--- src/rtl/wb_load_align_q.sv ---
// ---------------------------------------------------------------------------
// wb_load_align_q
//
// Writeback stage that sits between the memory-response side and the
// register-file write port. Requests (load results or ALU results) are
// buffered in a small circular queue. The queue head is aligned for MIPS
// sub-word loads (LB/LBU/LH/LHU/LW/LWL/LWR, plus LWU/LD when DATA_W=64) and
// is then captured in a single output register. That register drives one
// register-file write per accepted request.
//
// Parameters:
//   DATA_W   datapath width, 32 or 64
//   DEPTH    queue entries, power of two, >= 2
//   RADDR_W  register address width
//
// Ports:
//   clk, rst          clock; synchronous active-high reset
//   in_valid/in_ready request handshake into the queue
//   in_op             0 PASS,1 LB,2 LBU,3 LH,4 LHU,5 LW,6 LWU,7 LWL,8 LWR,
//                     9 LD; 10-15 are treated as PASS
//   in_alures         ALU result (PASS)
//   in_opr2           old rt value merged by LWL/LWR
//   in_vaddr          virtual address bits [2:0]
//   in_rdata          naturally aligned memory read data
//   in_wreg/in_waddr  request writes register in_waddr
//   wb_stall          hold the output register
//   out_wen/out_waddr/out_wdata  register-file write port
//   q_empty           queue and output register both empty
//
// Optional build macro WB_MISALIGN_EXC_EN:
//   Adds out_adel and out_badlo. A misaligned load then raises out_adel
//   (with out_badlo = vaddr) instead of writing zero, and its write is
//   suppressed.
//
// Handshake: a request transfers on a rising clk edge where in_valid and
// in_ready are both high. in_ready depends only on the queue's registered
// full state, so it never depends combinationally on in_valid. A full queue
// that is popping in the same cycle still reports in_ready=0.
// ---------------------------------------------------------------------------
module wb_load_align_q #(
    parameter int DATA_W  = 32,
    parameter int DEPTH   = 2,
    parameter int RADDR_W = 5
) (
    input  logic               clk,
    input  logic               rst,
    input  logic               in_valid,
    output logic               in_ready,
    input  logic [3:0]         in_op,
    input  logic [DATA_W-1:0]  in_alures,
    input  logic [DATA_W-1:0]  in_opr2,
    input  logic [2:0]         in_vaddr,
    input  logic [DATA_W-1:0]  in_rdata,
    input  logic               in_wreg,
    input  logic [RADDR_W-1:0] in_waddr,
    input  logic               wb_stall,
    output logic               out_wen,
    output logic [RADDR_W-1:0] out_waddr,
    output logic [DATA_W-1:0]  out_wdata,
    output logic               q_empty
`ifdef WB_MISALIGN_EXC_EN
    ,
    output logic               out_adel,
    output logic [2:0]         out_badlo
`endif
);

    localparam int IDX_W = $clog2(DEPTH);
    localparam int PTR_W = IDX_W + 1;
    localparam bit IS64  = (DATA_W == 64);

    localparam logic [3:0] OP_LB  = 4'd1;
    localparam logic [3:0] OP_LBU = 4'd2;
    localparam logic [3:0] OP_LH  = 4'd3;
    localparam logic [3:0] OP_LHU = 4'd4;
    localparam logic [3:0] OP_LW  = 4'd5;
    localparam logic [3:0] OP_LWU = 4'd6;
    localparam logic [3:0] OP_LWL = 4'd7;
    localparam logic [3:0] OP_LWR = 4'd8;
    localparam logic [3:0] OP_LD  = 4'd9;

    typedef struct packed {
        logic [3:0]         op;
        logic [DATA_W-1:0]  alures;
        logic [DATA_W-1:0]  opr2;
        logic [2:0]         vaddr;
        logic [DATA_W-1:0]  rdata;
        logic               wreg;
        logic [RADDR_W-1:0] waddr;
    } entry_t;

    // ------------------------------------------------------------------
    // Queue state
    // ------------------------------------------------------------------
    entry_t             mem_q [DEPTH];
    entry_t             mem_d [DEPTH];
    logic [PTR_W-1:0]   wr_ptr_q, wr_ptr_d;
    logic [PTR_W-1:0]   rd_ptr_q, rd_ptr_d;

    // Output register state
    logic               out_vld_q,   out_vld_d;
    logic               out_wreg_q,  out_wreg_d;
    logic [RADDR_W-1:0] out_waddr_q, out_waddr_d;
    logic [DATA_W-1:0]  out_wdata_q, out_wdata_d;
    logic               out_adel_q,  out_adel_d;
    logic [2:0]         out_badlo_q, out_badlo_d;

    logic   q_full;
    logic   q_emp;
    logic   push;
    logic   pop;
    entry_t in_entry;
    entry_t head;

    // Pointers carry one extra wrap bit: equal indices with differing wrap
    // bits means full, identical pointers means empty.
    assign q_full = (wr_ptr_q[PTR_W-1] != rd_ptr_q[PTR_W-1]) &&
                    (wr_ptr_q[IDX_W-1:0] == rd_ptr_q[IDX_W-1:0]);
    assign q_emp  = (wr_ptr_q == rd_ptr_q);

    assign push = in_valid && !q_full;
    // The head moves into the output register whenever that register is
    // free or is being drained this cycle.
    assign pop  = !q_emp && (!out_vld_q || !wb_stall);

    assign in_entry = '{op: in_op, alures: in_alures, opr2: in_opr2,
                        vaddr: in_vaddr, rdata: in_rdata, wreg: in_wreg,
                        waddr: in_waddr};
    assign head = mem_q[rd_ptr_q[IDX_W-1:0]];

    always_comb begin
        mem_d    = mem_q;
        wr_ptr_d = wr_ptr_q;
        rd_ptr_d = rd_ptr_q;
        if (push) begin
            mem_d[wr_ptr_q[IDX_W-1:0]] = in_entry;
            wr_ptr_d = wr_ptr_q + PTR_W'(1);
        end
        if (pop) begin
            rd_ptr_d = rd_ptr_q + PTR_W'(1);
        end
    end

    // ------------------------------------------------------------------
    // Load alignment on the queue head (little-endian byte lanes)
    // ------------------------------------------------------------------
    logic [2:0]        byte_idx;
    logic [1:0]        lane;
    logic [7:0]        b8;
    logic [15:0]       h16;
    logic [31:0]       w32;
    logic [31:0]       o32;
    logic [31:0]       merged;
    logic              misaligned;
    logic [DATA_W-1:0] align_data;

    always_comb begin
        // A 32-bit datapath only has four byte lanes, so vaddr[2] is ignored.
        byte_idx   = IS64 ? head.vaddr : {1'b0, head.vaddr[1:0]};
        lane       = head.vaddr[1:0];
        b8         = 8'(head.rdata >> {byte_idx, 3'b000});
        h16        = 16'(head.rdata >> {byte_idx[2:1], 4'b0000});
        w32        = 32'(head.rdata >> {(IS64 ? head.vaddr[2] : 1'b0), 5'b00000});
        o32        = 32'(head.opr2);
        merged     = w32;
        misaligned = 1'b0;
        align_data = head.alures;

        case (head.op)
            OP_LB:  align_data = DATA_W'($signed(b8));
            OP_LBU: align_data = DATA_W'(b8);
            OP_LH: begin
                misaligned = head.vaddr[0];
                align_data = DATA_W'($signed(h16));
            end
            OP_LHU: begin
                misaligned = head.vaddr[0];
                align_data = DATA_W'(h16);
            end
            OP_LW: begin
                misaligned = (lane != 2'b00);
                align_data = DATA_W'($signed(w32));
            end
            OP_LWU: begin
                misaligned = (lane != 2'b00);
                if (IS64) begin
                    align_data = DATA_W'(w32);
                end else begin
                    align_data = DATA_W'($signed(w32));
                end
            end
            OP_LD: begin
                // On a 32-bit datapath LD is a plain word load, so only word
                // alignment matters there.
                if (IS64) begin
                    misaligned = (head.vaddr != 3'd0);
                    align_data = head.rdata;
                end else begin
                    misaligned = (lane != 2'b00);
                    align_data = DATA_W'($signed(w32));
                end
            end
            OP_LWL: begin
                case (lane)
                    2'd0:    merged = {w32[7:0],  o32[23:0]};
                    2'd1:    merged = {w32[15:0], o32[15:0]};
                    2'd2:    merged = {w32[23:0], o32[7:0]};
                    default: merged = w32;
                endcase
                align_data = DATA_W'($signed(merged));
            end
            OP_LWR: begin
                case (lane)
                    2'd0:    merged = w32;
                    2'd1:    merged = {o32[31:24], w32[31:8]};
                    2'd2:    merged = {o32[31:16], w32[31:16]};
                    default: merged = {o32[31:8],  w32[31:24]};
                endcase
                align_data = DATA_W'($signed(merged));
            end
            default: align_data = head.alures;
        endcase

        if (misaligned) begin
            align_data = '0;
        end
    end

    // ------------------------------------------------------------------
    // Output register
    // ------------------------------------------------------------------
    always_comb begin
        out_vld_d   = out_vld_q;
        out_wreg_d  = out_wreg_q;
        out_waddr_d = out_waddr_q;
        out_wdata_d = out_wdata_q;
        out_adel_d  = out_adel_q;
        out_badlo_d = out_badlo_q;
        if (pop) begin
            out_vld_d   = 1'b1;
            out_wreg_d  = head.wreg;
            out_waddr_d = head.waddr;
            out_wdata_d = align_data;
            out_adel_d  = misaligned;
            out_badlo_d = misaligned ? head.vaddr : 3'd0;
        end else if (!wb_stall) begin
            out_vld_d = 1'b0;
        end
    end

    always_ff @(posedge clk) begin
        if (rst) begin
            wr_ptr_q    <= '0;
            rd_ptr_q    <= '0;
            out_vld_q   <= 1'b0;
            out_wreg_q  <= 1'b0;
            out_waddr_q <= '0;
            out_wdata_q <= '0;
            out_adel_q  <= 1'b0;
            out_badlo_q <= 3'd0;
        end else begin
            mem_q       <= mem_d;
            wr_ptr_q    <= wr_ptr_d;
            rd_ptr_q    <= rd_ptr_d;
            out_vld_q   <= out_vld_d;
            out_wreg_q  <= out_wreg_d;
            out_waddr_q <= out_waddr_d;
            out_wdata_q <= out_wdata_d;
            out_adel_q  <= out_adel_d;
            out_badlo_q <= out_badlo_d;
        end
    end

    // ------------------------------------------------------------------
    // Outputs
    // ------------------------------------------------------------------
    assign in_ready  = !q_full;
    assign q_empty   = q_emp && !out_vld_q;
    assign out_waddr = out_waddr_q;
    assign out_wdata = out_wdata_q;

`ifdef WB_MISALIGN_EXC_EN
    // A faulting load reports through out_adel and never writes the regfile.
    assign out_wen   = out_vld_q && out_wreg_q && !out_adel_q && !wb_stall && !rst;
    assign out_adel  = out_vld_q && out_adel_q && !wb_stall && !rst;
    assign out_badlo = out_badlo_q;
`else
    // Without the exception ports a misaligned load simply writes zero, and
    // the captured flag and address go unused.
    assign out_wen   = out_vld_q && out_wreg_q && !wb_stall && !rst;
    logic unused_exc;
    assign unused_exc = out_adel_q ^ (^out_badlo_q);
`endif

endmodule

--- config.mk ---
export PLATFORM = asap7
export DESIGN_NAME = wb_load_align_q
export DESIGN_NICKNAME = d
export VERILOG_FILES = /design/src/rtl/wb_load_align_q.sv
export SDC_FILE = /design/constraint.sdc
export NUM_CORES = 1
export LEC_CHECK = 0
export BUFFER_PORTS_ARGS = -buffer_cell BUFx2_ASAP7_75t_R
export CAP_MARGIN = 10
export CORE_MARGIN = 1.2
export CORE_UTILIZATION = 40
export CORNER = BC
export DETAILED_ROUTE_END_ITERATION = 8
export GPL_TIMING_DRIVEN = 0
export PLACE_DENSITY = 0.59
export REMOVE_ABC_BUFFERS = 1
export SYNTH_ARGS = -nofsm -noshare
export SYNTH_HDL_FRONTEND = slang
export SYNTH_SLANG_ARGS = --single-unit
--- constraint.sdc ---
# times in ps, capacitances in fF
create_clock -name clk -period 295 [get_ports clk]
set_input_delay 44.25 -clock clk [delete_from_list [all_inputs] [get_ports clk]]
set_output_delay 44.25 -clock clk [all_outputs]
set_load 2 [all_outputs]
# After elaboration in Yosys (flattened, before gate mapping)
# Cells that the tools add are included.
classes:
  bitwise_logic: 3
  n_lt_le_gt_ge: 3
  reduce_logical: 19
  muxes: 13
  n_addsub: 2
  eq_ne: 15
  n_shift: 2
ops:
  columns: ["cell", "n"]
  rows:
  - ["$mux W109", 4]
  - ["$pmux W32 S7", 1]
  - ["$bwmux W218", 1]
  - ["$pmux W32 S3", 2]
  - ["$demux W109 S1", 1]
  - ["$mux W32", 1]
  - ["$shr A32 B5 Y16", 1]
  - ["$shr A32 B5 Y8", 1]
  - ["$eq A4 B3 Y1 const B", 4]
  - ["$eq A4 B2 Y1 const B", 2]
  - ["$eq A4 B4 Y1 const B", 2]
  - ["$logic_and A1 B1 Y1", 8]
  - ["$logic_not A1 Y1", 5]
  - ["$add A2 B1 Y2 const B", 2]
  - ["$eq A4 B1 Y1 const B", 1]
  - ["$ge A2 B2 Y1 const B", 2]
  - ["$not A1 Y2", 2]
  - ["$reduce_or A3 Y1", 1]
  - ["$eq A2 B1 Y1 const B", 1]
  - ["$eq A2 B2 Y1", 1]
  - ["$eq A2 B2 Y1 const B", 1]
  - ["$logic_not A2 Y1", 1]
  - ["$lt A2 B1 Y1 const B", 1]
  - ["$mux W1", 2]
  - ["9 further kinds", 9]
totals:
  out_inout_bits: 40
  reg_bits: 261
  elab_cells: 77

# Depth between registers and ports, before layout
depth:
  depth_word: 8
  ltp_mapped: 11

# Worst setup path after synthesis
# No wires, ideal clock.
synth_timing:
  path_type: "register to register"
  startpoint: "register rd_ptr_q[0]"
  endpoint: "register out_wdata_q[6], in the netlist out_wdata[6]"
  t_required_ps: 284.8
  stages_incl_launch_ff: 10
  arrival_ps: 254.7
  path_buffers: 3
  path_slack_ps: 30.1
  setup_ps: 10.2
  synth_period_minus_slack_ps: 264.9
  path_cell_list: "DFFHQNx1 > BUFx6f > BUFx3 > XNOR2x2 > AND2x2 > AO21x1 > BUFx2 > AND2x2 > OR4x1 > OA211x2"
synth_via:
  elab_chain_len: 8
synth_lines:
  columns: ["element", "line_no", "text"]
  rows:
  - ["start, declared", "98", "logic [PTR_W-1:0] rd_ptr_q, rd_ptr_d;"]
  - ["start signal, assigned", "264", "rd_ptr_q <= rd_ptr_d;"]
  - ["parallel branches: the longest is 8 deep, another holds $mux W109", null, null]
  - ["end signal, assigned", "268", "out_wdata_q <= out_wdata_d;"]
  - ["end, declared", "104", "logic [DATA_W-1:0] out_wdata_q, out_wdata_d;"]
# Parallel ways; which one is timed is not known. The select of a mux whose other input is x is not followed.
# A chain may end at the register's enable or synchronous reset.

# Worst setup path in the final report
layout_timing:
  startpoint: "register rd_ptr_q[0]"
  endpoint: "register mem_q[18] in the netlist's numbering"
layout_via:
  elab_chain_len: 5
layout_lines:
  columns: ["element", "line_no", "text"]
  rows:
  - ["$eq A1 B1 Y1", "118", "(wr_ptr_q[IDX_W-1:0] == rd_ptr_q[IDX_W-1:0]);"]
  - ["$logic_and A1 B1 Y1", "117", "assign q_full = (wr_ptr_q[PTR_W-1] != rd_ptr_q[PTR_W-1]) &&"]
  - ["$logic_not A1 Y1", "121", "assign push = in_valid && !q_full;"]
  - ["$logic_and A1 B1 Y1", "121", null]
  - ["$reduce_and A2 Y1 (no source line)", null, null]
  - ["end signal, assigned", "262", "mem_q <= mem_d;"]
  - ["end, declared", "95", "entry_t mem_q [DEPTH];"]
# Every way passes these cells.

==> results.md <==
- Antenna cell count: 0
- # Max-Cap Violations: 0
- Finished Cell Area: 227 um2
- Area Overhead vs Synth: 21.3%
- Finished Core Util: 0.493
- Most numerous cell in the Yosys netlist: AO21x1
- Synthesis warning total: 1
- Crit-path max FO: 81
- Die height: 24.0 um
- DR iter-0 viols: 323
- CP Launch Type: flop
- Worst VDD drop: 15.8 mV
- Pin count of the biggest net entering global routing: 95
- Syn Std Cell Area: 187 um2
- Synth top area share: 0.404
- Finish-stage setup viols: 43
- Async SR Flop Fraction: 0
- Slowest-stage cell, CP: DFFHQNx3
- Sequential element share of the synthesized area: 0.404
- P_leak: 147 nW
- Nets: 1874
- WL M3: 2270 um
- Clock Sinks: 259
- H-tree depth: 1
- Fmax: 3180 MHz
- TritonCTS buffer count: 16
- Clk buf depth: 3
- Yosys reg bits: 259
- Cell Chain, Critical Path: BUFx6f, XNOR2x2, NAND2x2, AND3x4, AND2x6, BUFx16f, NOR2x1, AO21x1
- DRT M2 WL: 2210 um
- GP Congestion: 0.525
- Worst Path Buf+Inv: 2
- Skew-Pair Late Insertion Delay: 67 ps
- Worst-path clk slew: 16 ps
- Period utilization: 1.07
- Final Hold Vio Count: 0
- Drt via density: 7.52
- Tot Pwr: 9.18 mW
- Post-route ant nets: 0
- Slew Viols, Final: 0
- Worst reg2reg path depth: 8
- DP HPWL: 2780 um
- M4 Wirelength: 443 um
- Crit path DAT: 375 ps
- First-pass GRT wire length: 7240 um
- Worst setup EP type: flop
- Setup ws final: -19.8 ps
- Initial Utilization: 0.406
- Gr ovfl total: 0
- Syn avg cell area: 0.126 um2
- Top_reg_cell synth: DFFHQNx1
- CP delay by family, top: simple AND/OR/NAND/NOR gates
- Status: finished, violations left
- Hold WC Path Type: primary input to flop
- R2R setup slack: -20 ps
- Vias in the first global route: 12701
- Dpl ws: -184 ps
- CP peak stage delay: 53 ps
- IO Port Bufs: 151
- Worst-Margin Slew: 240 ps
- Worst Hold Depth: 3
- Dominant cell type by area after synthesis: DFFHQNx1
- Fin Clk Skew: 6.92 ps
- RSZ-0062 raised after global routing: true
- Synth top cells by count: 322 x AO21x1, 266 x NOR2x1, 259 x DFFHQNx1
- Ports: 153
- Share of layout cells above drive strength 1: 0.380
- Die X: 24.0 um
- Final worst path period need: 315 ps
- CTS tree: built
- Final WL: 5050 um
- Avg WL per Cell: 2.62 um
- Synth unique cells: 34
- DR pass1 iterations: 4
- GRT Resource Usage Total: 0.0984
- Worst slew margin: 0.249
- Failing checks: setup timing
- Number of cells on the critical path: 8
- Core Area: 460 um2
- Area of placed instances: 197 um2
- Root Driver: BUFx8
- Die Area: 576 um2
- Setup CP Type: flop to flop
- Cell Pwr Density: 40500 nW/um2
- Synth Instances: 1486
- DRC: 0
- Synth top area cells: DFFHQNx1 40%, AO21x1 15%, NOR2x1 12%, AND2x2 4.7%, OA211x2 4.0%
- Via count: 14505
- Worst EP required: 356 ps
- Row count: 79
sequential cells by signal, summed over array words and instances (netlist names):
signal	cells
mem_q	216
out_wdata	32
out_waddr	5
rd_ptr_q	2
wr_ptr_q	2
out_vld_q	1
out_wreg_q	1
power by group:
group / switching [mW] / total (mW) / leakage [nW] / internal, mW
sequential: 0.446 / 2.84 / 40.8 / 2.39
clock: 0.504 / 1.18 / 7.23 / 0.677
combinational: 2.46 / 5.17 / 98.7 / 2.71
total: 3.41 / 9.18 / 147 / 5.77
final cells by class:
cell class                 count  area [um2]
tap                          158        4.61
clock buffer                  24        6.94
sequential                   259        75.6
inverter                      77        3.76
clock inverter                 4       0.583
fill                        2373         233
multi-input combinational   1052         103
timing repair buffer         353        31.5
timing repair inverter         2       0.233
path summary, 6_finish.rpt:
kind | start | endpoint
setup / recovery | rd_ptr_q[0]$_SDFFE_PP0P_ | mem_q[18]$_DFFE_PP_
setup reg to reg | rd_ptr_q[0]$_SDFFE_PP0P_ | mem_q[18]$_DFFE_PP_
hold / removal | in_rdata[23] | mem_q[29]$_DFFE_PP_
hold reg to reg | out_wreg_q$_SDFFE_PP0P_ | out_wreg_q$_SDFFE_PP0P_
logic make-up (layout without fill, tap and decap cells):
| logic type | Yosys count | after routing | synth area share |
|---|---|---|---|
| buf+inv | 189 | 460 | 0.0679 |
| flops | 259 | 259 | 0.404 |
| simple gates | 523 | 532 | 0.248 |
| xor+xnor | 7 | 7 | 0.00601 |
| compound gates | 508 | 513 | 0.274 |
worst register-to-register path, delay by kind of cell (launching register included):
kind | cells | stage delay, ps
and+or+nand+nor | 4 | 165
DFF | 1 | 53
buffers and inverters | 2 | 42
xor gates and xnor gates | 1 | 29
AOI/OAI and AO/OA | 1 | 20
cell usage in the layout (no fill, tap or decap), types with 4 or more instances in the layout:
| cell type | n |
|---|---|
| NAND2x1 | 57 |
| NOR2x1 | 235 |
| OA21x2 | 11 |
| XNOR2x2 | 6 |
| NOR2x2 | 31 |
| AOI21x1 | 26 |
| OR3x1 | 27 |
| AO32x1 | 33 |
| AND2x6 | 4 |
| BUFx2 | 268 |
| BUFx4f | 4 |
| BUFx8 | 9 |
| AOI211x1 | 7 |
| AO21x2 | 11 |
| AO21x1 | 312 |
| BUFx12f | 5 |
| BUFx12 | 5 |
| DFFHQNx1 | 257 |
| OR4x1 | 11 |
| BUFx6f | 14 |
| OAI21x1 | 15 |
| OA211x2 | 66 |
| INVx1 | 76 |
| BUFx16f | 21 |
| AND3x1 | 10 |
| AND2x2 | 94 |
| AO22x1 | 10 |
| BUFx3 | 47 |
| AO221x1 | 16 |
| OR2x2 | 40 |
| AND2x4 | 10 |
per-layer routing:
metal	share of wire	track usage
M7	0	0
M6	0	0
M5	0.026	0.0202
M4	0.088	0.0240
M3	0.45	0.187
M2	0.44	0.249
metrics by stage:
step / hold WS [ps] / setup TNS [ps] / std cells
2_1_floorplan: 38.0 / -103942 / 1374
3_3_place_gp: 40.4 / -151230 / 1683
3_5_place_dp: 39.6 / -7071 / 1696
4_1_cts: 0.00454 / -154 / 1893
5_1_grt: 0.0886 / -438 / 1929
6_report: 2.46 / -357 / 1929
repair_timing:
action,4_1_cts,5_1_grt
cloned,20,7
hold buffers,111,6
setup buffers,39,25
resized for setup,43,47
setup endpoints to repair,134,128
pin swaps,25,32
endpoints found under the hold margin,225,10
(Power assumes the default switching activity.)
